File: config.mk
export PLATFORM = asap7
export DESIGN_NAME = ro_puf_pair_eval
export DESIGN_NICKNAME = d
export VERILOG_FILES = /design/src/rtl/ro_puf_pair_eval.sv
export SDC_FILE = /design/constraint.sdc
export NUM_CORES = 1
export LEC_CHECK = 0
export BUFFER_PORTS_ARGS = -buffer_cell BUFx2_ASAP7_75t_R
export CAP_MARGIN = 20
export CORE_MARGIN = 2
export CORE_UTILIZATION = 55
export CORNER = BC
export CTS_BUF_LIST = BUFx2_ASAP7_75t_R
export DETAILED_ROUTE_END_ITERATION = 8
export HOLD_SLACK_MARGIN = 3.0
export PLACE_DENSITY = 0.81
export SYNTH_ARGS = -nofsm -noshare
export SYNTH_HDL_FRONTEND = slang
export SYNTH_SLANG_ARGS = --single-unit
File: constraint.sdc
# times in ps, capacitances in fF
create_clock -name clk -period 370 [get_ports clk]
set_input_delay 92.5 -clock clk [delete_from_list [all_inputs] [get_ports clk]]
set_output_delay 92.5 -clock clk [all_outputs]
set_load 2 [all_outputs]
File: src/rtl/ro_puf_pair_eval.sv
// Ring-oscillator PUF pair evaluator: counts edges of two challenge-selected
// oscillators over a fixed clock window and returns the comparison bit.
module ro_puf_pair_eval #(
  parameter int NUM_RO     = 8,
  parameter int SEL_W      = 3,
  parameter int CNT_W      = 16,
  parameter int WINDOW     = 256,
  parameter int SETTLE_CYC = 4
) (
  input  logic              clk,
  input  logic              rst,
  input  logic [NUM_RO-1:0] ro_in,
  output logic              ro_enable,
  input  logic              start,
  input  logic [SEL_W-1:0]  sel_a,
  input  logic [SEL_W-1:0]  sel_b,
  output logic              busy,
  output logic              resp_valid,
  input  logic              resp_ready,
  output logic              resp_bit,
  output logic              resp_tie,
  output logic              resp_err,
  output logic [CNT_W-1:0]  count_a,
  output logic [CNT_W-1:0]  count_b,
  output logic [2:0]        dbg_state
);

  localparam logic [2:0] ST_IDLE    = 3'd0;
  localparam logic [2:0] ST_SETTLE  = 3'd1;
  localparam logic [2:0] ST_COUNT   = 3'd2;
  localparam logic [2:0] ST_COMPARE = 3'd3;
  localparam logic [2:0] ST_DONE    = 3'd4;

  localparam int TMR_MAX = (WINDOW > SETTLE_CYC) ? WINDOW : SETTLE_CYC;
  localparam int TMR_W   = $clog2(TMR_MAX + 1);
  localparam int PAD_W   = 1 << SEL_W;
  localparam logic [SEL_W:0] NUM_RO_L = NUM_RO[SEL_W:0];

  // Oscillator inputs are asynchronous: two-flop synchronizer plus edge-detect stage.
  logic [NUM_RO-1:0] sync1_q, sync2_q, dly_q;
  logic [NUM_RO-1:0] edge_pulse;
  logic [PAD_W-1:0]  pulse_pad;

  always_ff @(posedge clk or posedge rst) begin
    if (rst) begin
      sync1_q <= '0;
      sync2_q <= '0;
      dly_q   <= '0;
    end else begin
      sync1_q <= ro_in;
      sync2_q <= sync1_q;
      dly_q   <= sync2_q;
    end
  end

  assign edge_pulse = sync2_q & ~dly_q;

  always_comb begin
    pulse_pad               = '0;
    pulse_pad[NUM_RO-1:0]   = edge_pulse;
  end

  logic [2:0]       state_q, state_d;
  logic [TMR_W-1:0] tmr_q, tmr_d;
  logic [SEL_W-1:0] sel_a_q, sel_a_d, sel_b_q, sel_b_d;
  logic [CNT_W-1:0] cnt_a_q, cnt_a_d, cnt_b_q, cnt_b_d;
  logic [CNT_W-1:0] count_a_q, count_a_d, count_b_q, count_b_d;
  logic             resp_bit_q, resp_bit_d, resp_tie_q, resp_tie_d;
  logic             resp_err_q, resp_err_d, resp_valid_q, resp_valid_d;
  logic             busy_q, busy_d, ro_enable_q, ro_enable_d;
  logic             sel_ok, pulse_a, pulse_b;

  assign pulse_a = pulse_pad[sel_a_q];
  assign pulse_b = pulse_pad[sel_b_q];

  // Response handshake: resp_valid stays high with all response fields frozen
  // until the edge where resp_valid & resp_ready; resp_valid is low the next cycle.
  always_comb begin
    state_d    = state_q;
    tmr_d      = tmr_q;
    sel_a_d    = sel_a_q;
    sel_b_d    = sel_b_q;
    cnt_a_d    = cnt_a_q;
    cnt_b_d    = cnt_b_q;
    count_a_d  = count_a_q;
    count_b_d  = count_b_q;
    resp_bit_d = resp_bit_q;
    resp_tie_d = resp_tie_q;
    resp_err_d = resp_err_q;
    sel_ok     = (sel_a != sel_b) && ({1'b0, sel_a} < NUM_RO_L) &&
                 ({1'b0, sel_b} < NUM_RO_L);

    case (state_q)
      ST_IDLE: begin
        if (start) begin
          sel_a_d = sel_a;
          sel_b_d = sel_b;
          if (!sel_ok) begin
            resp_err_d = 1'b1;
            resp_bit_d = 1'b0;
            resp_tie_d = 1'b0;
            count_a_d  = '0;
            count_b_d  = '0;
            state_d    = ST_DONE;
          end else begin
            cnt_a_d = '0;
            cnt_b_d = '0;
            tmr_d   = TMR_W'(SETTLE_CYC - 1);
            state_d = ST_SETTLE;
          end
        end
      end
      ST_SETTLE: begin
        if (tmr_q == '0) begin
          tmr_d   = TMR_W'(WINDOW - 1);
          state_d = ST_COUNT;
        end else begin
          tmr_d = tmr_q - TMR_W'(1);
        end
      end
      ST_COUNT: begin
        // Counters saturate rather than wrap so an overflow never flips the answer.
        if (pulse_a && (cnt_a_q != '1)) cnt_a_d = cnt_a_q + CNT_W'(1);
        if (pulse_b && (cnt_b_q != '1)) cnt_b_d = cnt_b_q + CNT_W'(1);
        if (tmr_q == '0) begin
          state_d = ST_COMPARE;
        end else begin
          tmr_d = tmr_q - TMR_W'(1);
        end
      end
      ST_COMPARE: begin
        resp_err_d = 1'b0;
        resp_bit_d = (cnt_a_q > cnt_b_q);
        resp_tie_d = (cnt_a_q == cnt_b_q);
        count_a_d  = cnt_a_q;
        count_b_d  = cnt_b_q;
        state_d    = ST_DONE;
      end
      ST_DONE: begin
        if (resp_ready) state_d = ST_IDLE;
      end
      default: state_d = ST_IDLE;
    endcase

    busy_d       = (state_d != ST_IDLE);
    ro_enable_d  = (state_d == ST_SETTLE) || (state_d == ST_COUNT);
    resp_valid_d = (state_d == ST_DONE);
  end

  always_ff @(posedge clk or posedge rst) begin
    if (rst) begin
      state_q      <= ST_IDLE;
      tmr_q        <= '0;
      sel_a_q      <= '0;
      sel_b_q      <= '0;
      cnt_a_q      <= '0;
      cnt_b_q      <= '0;
      count_a_q    <= '0;
      count_b_q    <= '0;
      resp_bit_q   <= 1'b0;
      resp_tie_q   <= 1'b0;
      resp_err_q   <= 1'b0;
      resp_valid_q <= 1'b0;
      busy_q       <= 1'b0;
      ro_enable_q  <= 1'b0;
    end else begin
      state_q      <= state_d;
      tmr_q        <= tmr_d;
      sel_a_q      <= sel_a_d;
      sel_b_q      <= sel_b_d;
      cnt_a_q      <= cnt_a_d;
      cnt_b_q      <= cnt_b_d;
      count_a_q    <= count_a_d;
      count_b_q    <= count_b_d;
      resp_bit_q   <= resp_bit_d;
      resp_tie_q   <= resp_tie_d;
      resp_err_q   <= resp_err_d;
      resp_valid_q <= resp_valid_d;
      busy_q       <= busy_d;
      ro_enable_q  <= ro_enable_d;
    end
  end

  assign ro_enable  = ro_enable_q;
  assign busy       = busy_q;
  assign resp_valid = resp_valid_q;
  assign resp_bit   = resp_bit_q;
  assign resp_tie   = resp_tie_q;
  assign resp_err   = resp_err_q;
  assign count_a    = count_a_q;
  assign count_b    = count_b_q;
  assign dbg_state  = state_q;

endmodule

# After elaboration in Yosys (flattened, before gate mapping)
# Cells that the tools add are included.
[classes]
n_bitwise = 2
div_mod_pow = 0
magnitude_cmp = 3
add_sub_neg = 3
reduce_logical = 14
shifts = 0
eq_ne = 17
mul = 0
mux = 32
[op_table]
columns = ["cell", "n"]
rows = [
  ["$pmux 16 s2", 4],
  ["$mux 16", 6],
  ["$mux 9", 4],
  ["$add 16x1->16 const B", 2],
  ["$ne 16x16->1 const B", 2],
  ["$pmux 9 s3", 1],
  ["$eq 16x16->1", 1],
  ["$gt 16x16->1", 1],
  ["$mux 3", 5],
  ["$pmux 3 s5", 1],
  ["$ne 2x2->1 const B", 6],
  ["$reduce_and 4->1", 3],
  ["$eq 3x2->1 const B", 3],
  ["$logic_not 9->1", 1],
  ["$sub 9x1->9 const B", 1],
  ["$and 8x8->8", 1],
  ["$lt 3x4->1 const B", 2],
  ["$not 8->8", 1],
  ["$bmux 1 s3", 2],
  ["$eq 3x1->1 const B", 2],
  ["$eq 3x3->1 const B", 2],
  ["$mux 1", 6],
  ["$pmux 1 s2", 3],
  ["$reduce_bool 3->1", 2],
  ["other kinds (7)", 9],
]
[totals]
romBits = 0
wordCells = 88
register_bits = 112
mem_bits_rw = 0
output_inout_bits = 41
in_bits = 18
latch_bits = 0
n_memories = 0

# Longest topological paths before layout
# Gate-level depths: netlist of the first run.
[depth]
ltp_word = 7
depth_mapped = 9
ltp_nobuf = 7

# Worst setup path before layout of the first run
# Ideal clock, no wire load.
[synth_path]
kind = "input port to flip-flop"
startpoint = "input port start"
endpoint = "register tmr_q[4]"
setup_time_ps = 14.7
t_required_ps = 355.3
n_path_buf = 0
slack_ps = 100.2
cell_stages = 7
t_arrival_ps = 255.1
path_cell_list = "AND4x1 > OA31x2 > OAI22x1 > INVx1 > AND2x2 > AND3x1 > AO21x1"
[synth_via]
elab_chain_cells = 2
[synth_rtl]
columns = ["element", "line", "text"]
rows = [
  ["from (decl)", "14", "input logic start,"],
  ["$ne 2x2->1 (no source line)", "-", ""],
  ["$reduce_and 4->1 (no source line)", "-", ""],
  ["to (signal assigned)", "168", "tmr_q <= tmr_d;"],
  ["to (decl)", "64", "logic [TMR_W-1:0] tmr_q, tmr_d;"],
]
# No other way between the ends.
# A chain may end at the register's enable or synchronous reset.

# Final worst setup path of the first run
[layout_path]
startpoint = "register cnt_a_q[7]"
endpoint = "register cnt_a_q[5]"
[layout_via]
elab_chain_cells = 4
[layout_rtl]
columns = ["element", "line", "text"]
rows = [
  ["from (decl)", "66", "logic [CNT_W-1:0] cnt_a_q, cnt_a_d, cnt_b_q, cnt_b_d;"],
  ["from (signal assigned)", "171", "cnt_a_q <= cnt_a_d;"],
  ["$ne 16x16->1", "123", "if (pulse_a && (cnt_a_q != '1)) cnt_a_d = cnt_a_q + CNT_W'(1);"],
  ["$logic_and 1x1->1", "123", ""],
  ["$ne 2x2->1 (no source line)", "-", ""],
  ["$reduce_and 4->1 (no source line)", "-", ""],
]
# No other way between the ends.

==> results of run 1 <==
[cells in the mapped netlist, drive strengths merged]
master       n
AND2        23
AND3        40
AND4        16
AND5         3
AO21        24
AO211        1
AO22         5
AO221       13
AO31         6
AO32         5
AOI21        4
AOI211       1
AOI22        4
BUF         41
DFFASRHQN  111
INV        106
NAND2       14
NAND3        4
NOR2        32
NOR3         4
OA21        11
OA211       12
OA31         6
OAI21        5
OAI22       36
OR2         10
OR3         23
OR4         14
OR5          2
TIEHI        1
XNOR2       13
XOR2         6
[final cells by class]
class / count / area (µm²)
tie cells: 111 / 4.86
multi-input cells: 337 / 38.3
repair buffers: 65 / 4.90
inverters: 106 / 4.65
flip-flops and latches: 111 / 42.1
clock buffers: 9 / 0.656
well taps: 92 / 2.68
fillers: 774 / 57.0
clock inverters: 7 / 1.18
[routing by layer]
metal,up-vias,GRT usage,share of wire
M1,2208,-,-
M2,3379,0.164,0.35
M3,402,0.162,0.53
M4,40,0.0210,0.097
M5,0,0.0196,0.019
M6,0,0,0
M7,-,0,0
[worst min-delay path by stage]
stage,from,end,depth (start not counted)
6_report,ro_in[3],sync1_q[3],1
3_3_place_gp,sync1_q[2],sync2_q[2],1
2_1_floorplan,sync1_q[0],sync2_q[0],1
4_1_cts,ro_in[1],sync1_q[1],1
5_1_grt,ro_in[7],sync1_q[7],1
3_5_place_dp,sync1_q[0],sync2_q[0],1
[worst max-delay path: stages (launching register included)]
cell and delay (ps):
DFFASRHQNx1 69, OR5x1 45, OR5x1 54, OR3x1 32, NAND3x1 21, OA21x2 34, AO32x1 25
[flip-flops by register name, indices dropped and copies added, names as in the netlist]
name,cells
count_b,16
resp_tie,1
sync1_q,8
resp_err,1
cnt_a_q,16
ro_enable,1
tmr_q,9
cnt_b_q,16
sel_a_q,3
count_a,16
dbg_state,2
resp_bit,1
busy,1
resp_valid,1
sync2_q,8
dly_q,8
sel_b_q,3
[power by group]
| group | internal (µW) | switching [µW] | leakage [µW] |
|---|---|---|---|
| Clock | 53.4 | 168 | 0.000998 |
| Sequential | 503 | 113 | 0.0120 |
| Combinational | 305 | 387 | 0.0322 |
[metrics by stage]
stage	hold WS (ps)	worst slack [ps]	std cells	total power [µW]	util
global placement	30.9	85.7	822	1310	0.623
CTS	29.3	75.1	838	1540	0.635
finish	31.3	71.9	838	1530	0.635
floorplan	30.8	72.5	706	1170	-
global route	25.1	65.9	838	1590	0.635
detailed placement	31.4	81.4	822	1320	0.623
[logic make-up (layout without fill, tap and decap cells)]
kind of cell	count (synthesis)	count (layout)	share of synthesized area
simple gates	185	185	0.197
buf+inv	147	187	0.0904
compound gates	133	133	0.202
flops	111	111	0.476
xor+xnor	19	19	0.0345
other cells	1	111	0.000495
==> flow_summary.ini, run 1 <==
[setup_path]
cp_data_required_time_ps = 410
critPathLaunch = cnt_a_q[7]
startpoint_type = flop
endpoint = cnt_a_q[5]
r2r_slack_ps = 72
worstPathArrival_ps = 338
critPathMaxFanout = 12
crit_path_end_kind = flop
worst_r2r_endpoint = cnt_a_q[5]
crit_type = flop to flop
r2r_start = cnt_a_q[7]
r2r_cells = 6

[routing]
drc_errors = 0
wl_m3_um = 929
avgViaCountPerCell = 7.19
drtPass1Iterations = 4
m2Wirelength_um = 606
dr_total_vias = 6029
routed_wl_um = 1740
drtAntennaViolNets = 0
wire_per_inst_um = 2.07
drt-initial-drc-count = 198
route.m4.wl_um = 168

[hold_path]
holdCritPathClass = input pin to flop

[clocking]
cts_resized = 0
path_clk_slew_ps = 43
cts-buffers-inserted = 9
cts.htree.levels = 3
clockBufferDepth = 2
cts.sinks = 111
root_buffer = BUFx2
clk_latency_ps = 55
cts_setup_buffers = 0
tritoncts = built
postCtsHoldBufs = 0

[layout]
final_area_um2 = 99.3
area_growth_pct = 12.3
finalNetCount = 759
diodes = 0
drive_gt1_frac = 0.237
layout_common_cells = 111 x DFFASRHQNx1, 111 x TIEHIx1, 105 x INVx1

[place]
port_buffers = 58
gp_congestion = 0.587
placed_area_um2 = 97.4
dp_hpwl_um = 1320

[floorplan]
ioPinCount = 59
core-area_um2 = 156
num_rows = 46
start_util = 0.565
die_area_um2 = 278
die_w_um = 16.7
die_h_um = 16.7

[pwr]
ir_worst_vdd_uv = 4750
leakagePower_uw = 0.0452
p_per_area_nw_per_um2 = 15400

[timing]
setup-tns-final_ps = 0
worstMarginPinSlew_ps = 114
fmax_mhz = 3350
drv_slew = 0
rsz0062_at_grt = no
fin_worst_skew_ps = 6.65
hold_violations = 0
setup_viol = 0
maxSlewHeadroom = 0.644
period_needed_ps = 298
fin_crit_sh = 0.806

[global_routing]
grtUsageTotal = 0.0757
grt_overflow = 0
grt_max_degree = 47
grt_pass1_wl_um = 2800
grt_pass1_vias = 5610

[logic_synthesis]
synth_top_area_frac = 0.476
syn_area_um2 = 88.4
yosysUniqueCellTypes = 38
yosysWarnings = 1
syn_inst = 596
avgSynthCellArea_um2 = 0.148
ys_seq_elements = 111
yosys.area.top_type = DFFASRHQNx1
ys_seq_area_frac = 0.476
netlist_top_cells_area = DFFASRHQNx1 48%, OAI22x1 5.9%, INVx1 5.2%

[outcome]
outcome = finished, final reports clean

[run]
drv_cap = 0
(Power assumes the default switching activity.)
==> run 2, diff against run 1 <==
Settings changed: ABC_AREA from default to 1, PLACE_DENSITY 0.81 to 0.84.
Clock period 370 ps to 245 ps, I/O delays scaled along.
==> flow_summary.ini, run 2 <==
[outcome]
outcome = finished, final reports clean

[timing]
fin_ws_ps = 7.80
hold_slack_ps = 8.01
hold_violations = 0
rsz0062_at_grt = no
setup-tns-final_ps = 0
maxSlewHeadroom = 0.705
setup_viol = 0
drv_slew = 0
fin_crit_sh = 0.968
fmax_mhz = 4220
fin_worst_skew_ps = 7.04
period_needed_ps = 237
worstMarginPinSlew_ps = 94.5

[hold_path]
hp-start = resp_ready
holdCritPathClass = input pin to flop
worstHoldPathCells = 2

[logic_synthesis]
yosysWarnings = 1
ys_seq_area_frac = 0.457
netlist_top_cells_area = DFFASRHQNx1 46%, NAND2x1 9.9%, INVx1 6.1%
syn_area_um2 = 92.1
syn_inst = 648
synth-main-ff-cell = DFFASRHQNx1
synth_top_area_frac = 0.457
yosysMostFrequentCell = INVx1
avgSynthCellArea_um2 = 0.142
netlist_top_cells_count = 128 x INVx1, 111 x DFFASRHQNx1, 104 x NAND2x1
yosys.area.top_type = DFFASRHQNx1
synthArstFlopShare = 1.00
ys_seq_elements = 111
yosysUniqueCellTypes = 38

[setup_path]
r2r_start = cnt_b_q[4]
cp_data_required_time_ps = 285
crit_type = flop to flop
critPathMaxFanout = 16
startpoint_type = flop
critPathLaunch = cnt_b_q[4]
r2r_cells = 11
crit_path_end_kind = flop
worstPathArrival_ps = 278

[pwr]
leakagePower_uw = 0.0547
p_per_area_nw_per_um2 = 18900
ir_worst_vdd_uv = 5570
total_power_uw = 2040

[routing]
drt-initial-drc-count = 106
drtPass1Iterations = 5
drtAntennaViolNets = 0
routed_wl_um = 1710
dr_total_vias = 6120
wire_per_inst_um = 1.79
avgViaCountPerCell = 6.42
drc_errors = 0

[global_routing]
grt_overflow = 0
grt_pass1_wl_um = 2740
busiest_layer = M2
grtUsageTotal = 0.0733
grt_pass1_vias = 5513
grt_use_m3 = 0.149
m4_usage = 0.0217
m2_usage = 0.172
grt_max_degree = 40

[floorplan]
num_rows = 47
ioPinCount = 59
core-area_um2 = 163
die_h_um = 16.9
start_util = 0.564
die_area_um2 = 287
die_w_um = 16.9

[clocking]
clk_latency_ps = 56
clockBufferDepth = 2
cts.sinks = 111
cts-buffers-inserted = 9
cts.htree.levels = 3
path_clk_slew_ps = 41
root_buffer = BUFx2
tritoncts = built

[layout]
finalNetCount = 873
diodes = 0
final_cells = 954
final_common_cell = INVx1
fillCellCount = 803
area_growth_pct = 17.6
drive_gt1_frac = 0.230
layout_common_cells = 127 x INVx1, 111 x DFFASRHQNx1, 111 x TIEHIx1

[run]
drv_cap = 0

[place]
port_buffers = 58
dp_cells = 919
gp_congestion = 0.557
place_ws_ps = 4.57
dp_hpwl_um = 1310
==> run 2: cell families (layout without fill, tap and decap cells) <==
| kind of cell | count (synthesis) | in the layout | share of synthesized area |
|---|---|---|---|
| AOI/OAI and AO/OA | 121 | 121 | 0.148 |
| xor gates and xnor gates | 28 | 28 | 0.0488 |
| adders and majority gates | 4 | 4 | 0.00570 |
| buffers and inverters | 158 | 260 | 0.0917 |
| DFF | 111 | 111 | 0.457 |
| other | 1 | 111 | 0.000475 |
| and+or+nand+nor | 225 | 225 | 0.248 |
==> run 2: worst paths after layout <==
kind                               end  slack [ps]
setup / recovery            cnt_b_q[1]           8
hold / removal              resp_valid           8
setup reg to reg            cnt_b_q[1]           8
hold reg to reg             sync2_q[1]          28
max in group asynchronous  cnt_a_q[12]         154
min in group asynchronous   sync2_q[0]          16
==> run 2: what timing repair did <==
action                                 in CTS  in global routing
pin swaps                                   0                  2
setup buffers                               0                  9
endpoints found under the hold margin       9                  1
gates resized for setup                     1                  2
setup endpoints to repair                   1                 17
hold buffers                                9                  1
==> run 2: metal layers <==
metal / up-vias / wire, µm / share of wire
M1: 2351 / - / -
M3: 328 / 869 / 0.51
M5: 0 / 29 / 0.017
M4: 45 / 172 / 0.10
M6: 0 / 0 / 0
M2: 3396 / 636 / 0.37
M7: - / 0 / 0
==> run 2: cell type report <==
cell class	count	area [µm²]	share of cell area
clock buffers	9	0.656	0.00606
clock inverters	7	1.40	0.0129
inverters	132	5.96	0.0551
multi-input cells	378	41.5	0.383
flip-flops and latches	111	42.1	0.389
well taps	94	2.74	0.0253
tie cells	111	4.86	0.0449
repair buffers	112	9.04	0.0835
==> run 2: per-stage QoR <==
step           cell area (µm²)  utilization
3_3_place_gp               104        0.641
4_1_cts                    107        0.657
5_1_grt                    108        0.664
2_1_floorplan             96.9            -
6_report                   108        0.664
3_5_place_dp               104        0.641
==> run 2: power breakdown <==
| group | switching, µW | internal [µW] | leakage [µW] |
|---|---|---|---|
| registers | 80.5 | 639 | 0.0119 |
| logic | 591 | 391 | 0.0418 |
| clock network | 258 | 81.5 | 0.00101 |
==> run 2: critical path: stages (launching register included) <==
cell	delay, ps
DFFASRHQNx1	60
NOR2x2	16
NAND2x2	16
NOR2x2	13
NAND3x2	19
NOR2x2	16
NAND2x1	12
OAI21x1	10
OAI21x1	14
BUFx6f	23
NAND2x1	10
NAND2x1	8
==> run 3, diff against run 2 <==
Settings changed: CORE_UTILIZATION 55 to 56, PLACE_DENSITY 0.84 to 0.85.
==> flow_summary.ini, run 3 (same netlist as run 2, synthesis figures left out) <==
[outcome]
outcome = finished, final reports clean

[pwr]
p_int_uw = 1110
seqPwrFrac = 0.349
total_power_uw = 2040
clock_power_share = 0.166
p_per_area_nw_per_um2 = 18800
ir_worst_vdd_uv = 5750
leakagePower_uw = 0.0548
combinationalPowerShare = 0.485
p_sw_uw = 928
p_sw_frac = 0.456

[floorplan]
die_h_um = 16.8
ioPinCount = 59
start_util = 0.582
die_area_um2 = 283
num_rows = 46
core-area_um2 = 158
die_w_um = 16.8

[routing]
wl_m3_um = 927
wire_per_inst_um = 1.82
avgViaCountPerCell = 6.51
drc_errors = 0
routed_wl_um = 1730
drtPass1Iterations = 4
drtAntennaViolNets = 0
m2Wirelength_um = 604
route.m4.wl_um = 171
dr_total_vias = 6207
drt-initial-drc-count = 178

[setup_path]
startpoint_type = flop
crit_path_end_kind = flop
r2r_cells = 10
r2r_slack_ps = 7
worstPathArrival_ps = 278
crit_type = flop to flop
cp_data_required_time_ps = 285
critPathMaxFanout = 11

[timing]
worstMarginPinSlew_ps = 108
setup-tns-final_ps = 0
drv_slew = 0
fin_worst_skew_ps = 6.53
fin_crit_sh = 0.970
maxSlewHeadroom = 0.663
fmax_mhz = 4210
period_needed_ps = 238
setup_viol = 0
hold_violations = 0
hold_slack_ps = 7.40

[layout]
final_area_um2 = 108
final_common_cell = INVx1
area_growth_pct = 17.6
fillCellCount = 763
diodes = 0
finalNetCount = 874
layout_common_cells = 127 x INVx1, 111 x DFFASRHQNx1, 111 x TIEHIx1
drive_gt1_frac = 0.232

[place]
port_buffers = 58
dp_hpwl_um = 1350
placed_area_um2 = 105
gp_congestion = 0.563

[global_routing]
grt_pass1_wl_um = 2840
grtUsageTotal = 0.0758
grt_overflow = 0
grt_max_degree = 56
grt_pass1_vias = 5814

[clocking]
clockBufferDepth = 2
root_buffer = BUFx2
clk_latency_ps = 56
cts.sinks = 111
path_clk_slew_ps = 43
tritoncts = built
cts.htree.levels = 3
cts-buffers-inserted = 9

[run]
drv_cap = 0

[hold_path]
worstHoldPathCells = 2
holdCritPathClass = input pin to flop
==> run 3: what timing repair did <==
item	CTS	global route
setup buffers	0	6
hold buffers	8	0
endpoints found under the setup margin	0	25
endpoints found under the hold margin	8	0
resized for setup	0	2
==> run 3: power groups by stage <==
| stage | registers, µW | clock network [µW] | logic (µW) |
|---|---|---|---|
| 2_1_floorplan | 720 | 0 | 810 |
| 3_3_place_gp | 728 | 0 | 949 |
| 3_5_place_dp | 731 | 0 | 967 |
| 4_1_cts | 715 | 339 | 972 |
| 5_1_grt | 719 | 359 | 1040 |
| 6_report | 711 | 338 | 987 |
==> run 3: final cells by class <==
type | instances | area, µm² | area share
clock buffers | 9 | 0.656 | 0.00606
well taps | 92 | 2.68 | 0.0248
repair buffers | 113 | 9.07 | 0.0838
flip-flops and latches | 111 | 42.1 | 0.389
multi-input cells | 378 | 41.6 | 0.384
tie cells | 111 | 4.86 | 0.0449
inverters | 132 | 5.96 | 0.0551
clock inverters | 7 | 1.39 | 0.0128
==> run 3: metal layers <==
metal,up-vias,GRT usage,part of all wire
M1,2353,-,-
M2,3437,0.164,0.35
M3,378,0.166,0.54
M4,39,0.0198,0.099
M5,0,0.0164,0.016
M6,0,0,0
M7,-,0,0
==> run 3: stage by stage <==
stage,util,setup WS [ps],cells
detailed placement,0.663,11.6,923
CTS,0.680,2.36,947
finish,0.684,7.25,953
floorplan,-,5.51,758
global route,0.684,-0.255,953
global placement,0.663,14.3,923
==> run 3: final timing paths <==
path / start / endpoint
worst max-delay path: cnt_a_q[2] / cnt_a_q[4]
worst min-delay path: resp_ready / resp_valid
worst max register to register: cnt_a_q[2] / cnt_a_q[4]
worst min register to register: sync1_q[4] / sync2_q[4]
max in group asynchronous: rst / count_b[9]
min in group asynchronous: rst / sel_b_q[1]
==> run 3: worst max-delay path: stages (launching register included) <==
cell	delay [ps]
DFFASRHQNx1	50
INVx1	23
NAND2x2	13
NOR2x2	16
NAND2x2	15
NOR2x2	16
INVx4	8
NAND3x2	14
NAND2x2	19
BUFx3	27
OAI21x1	10
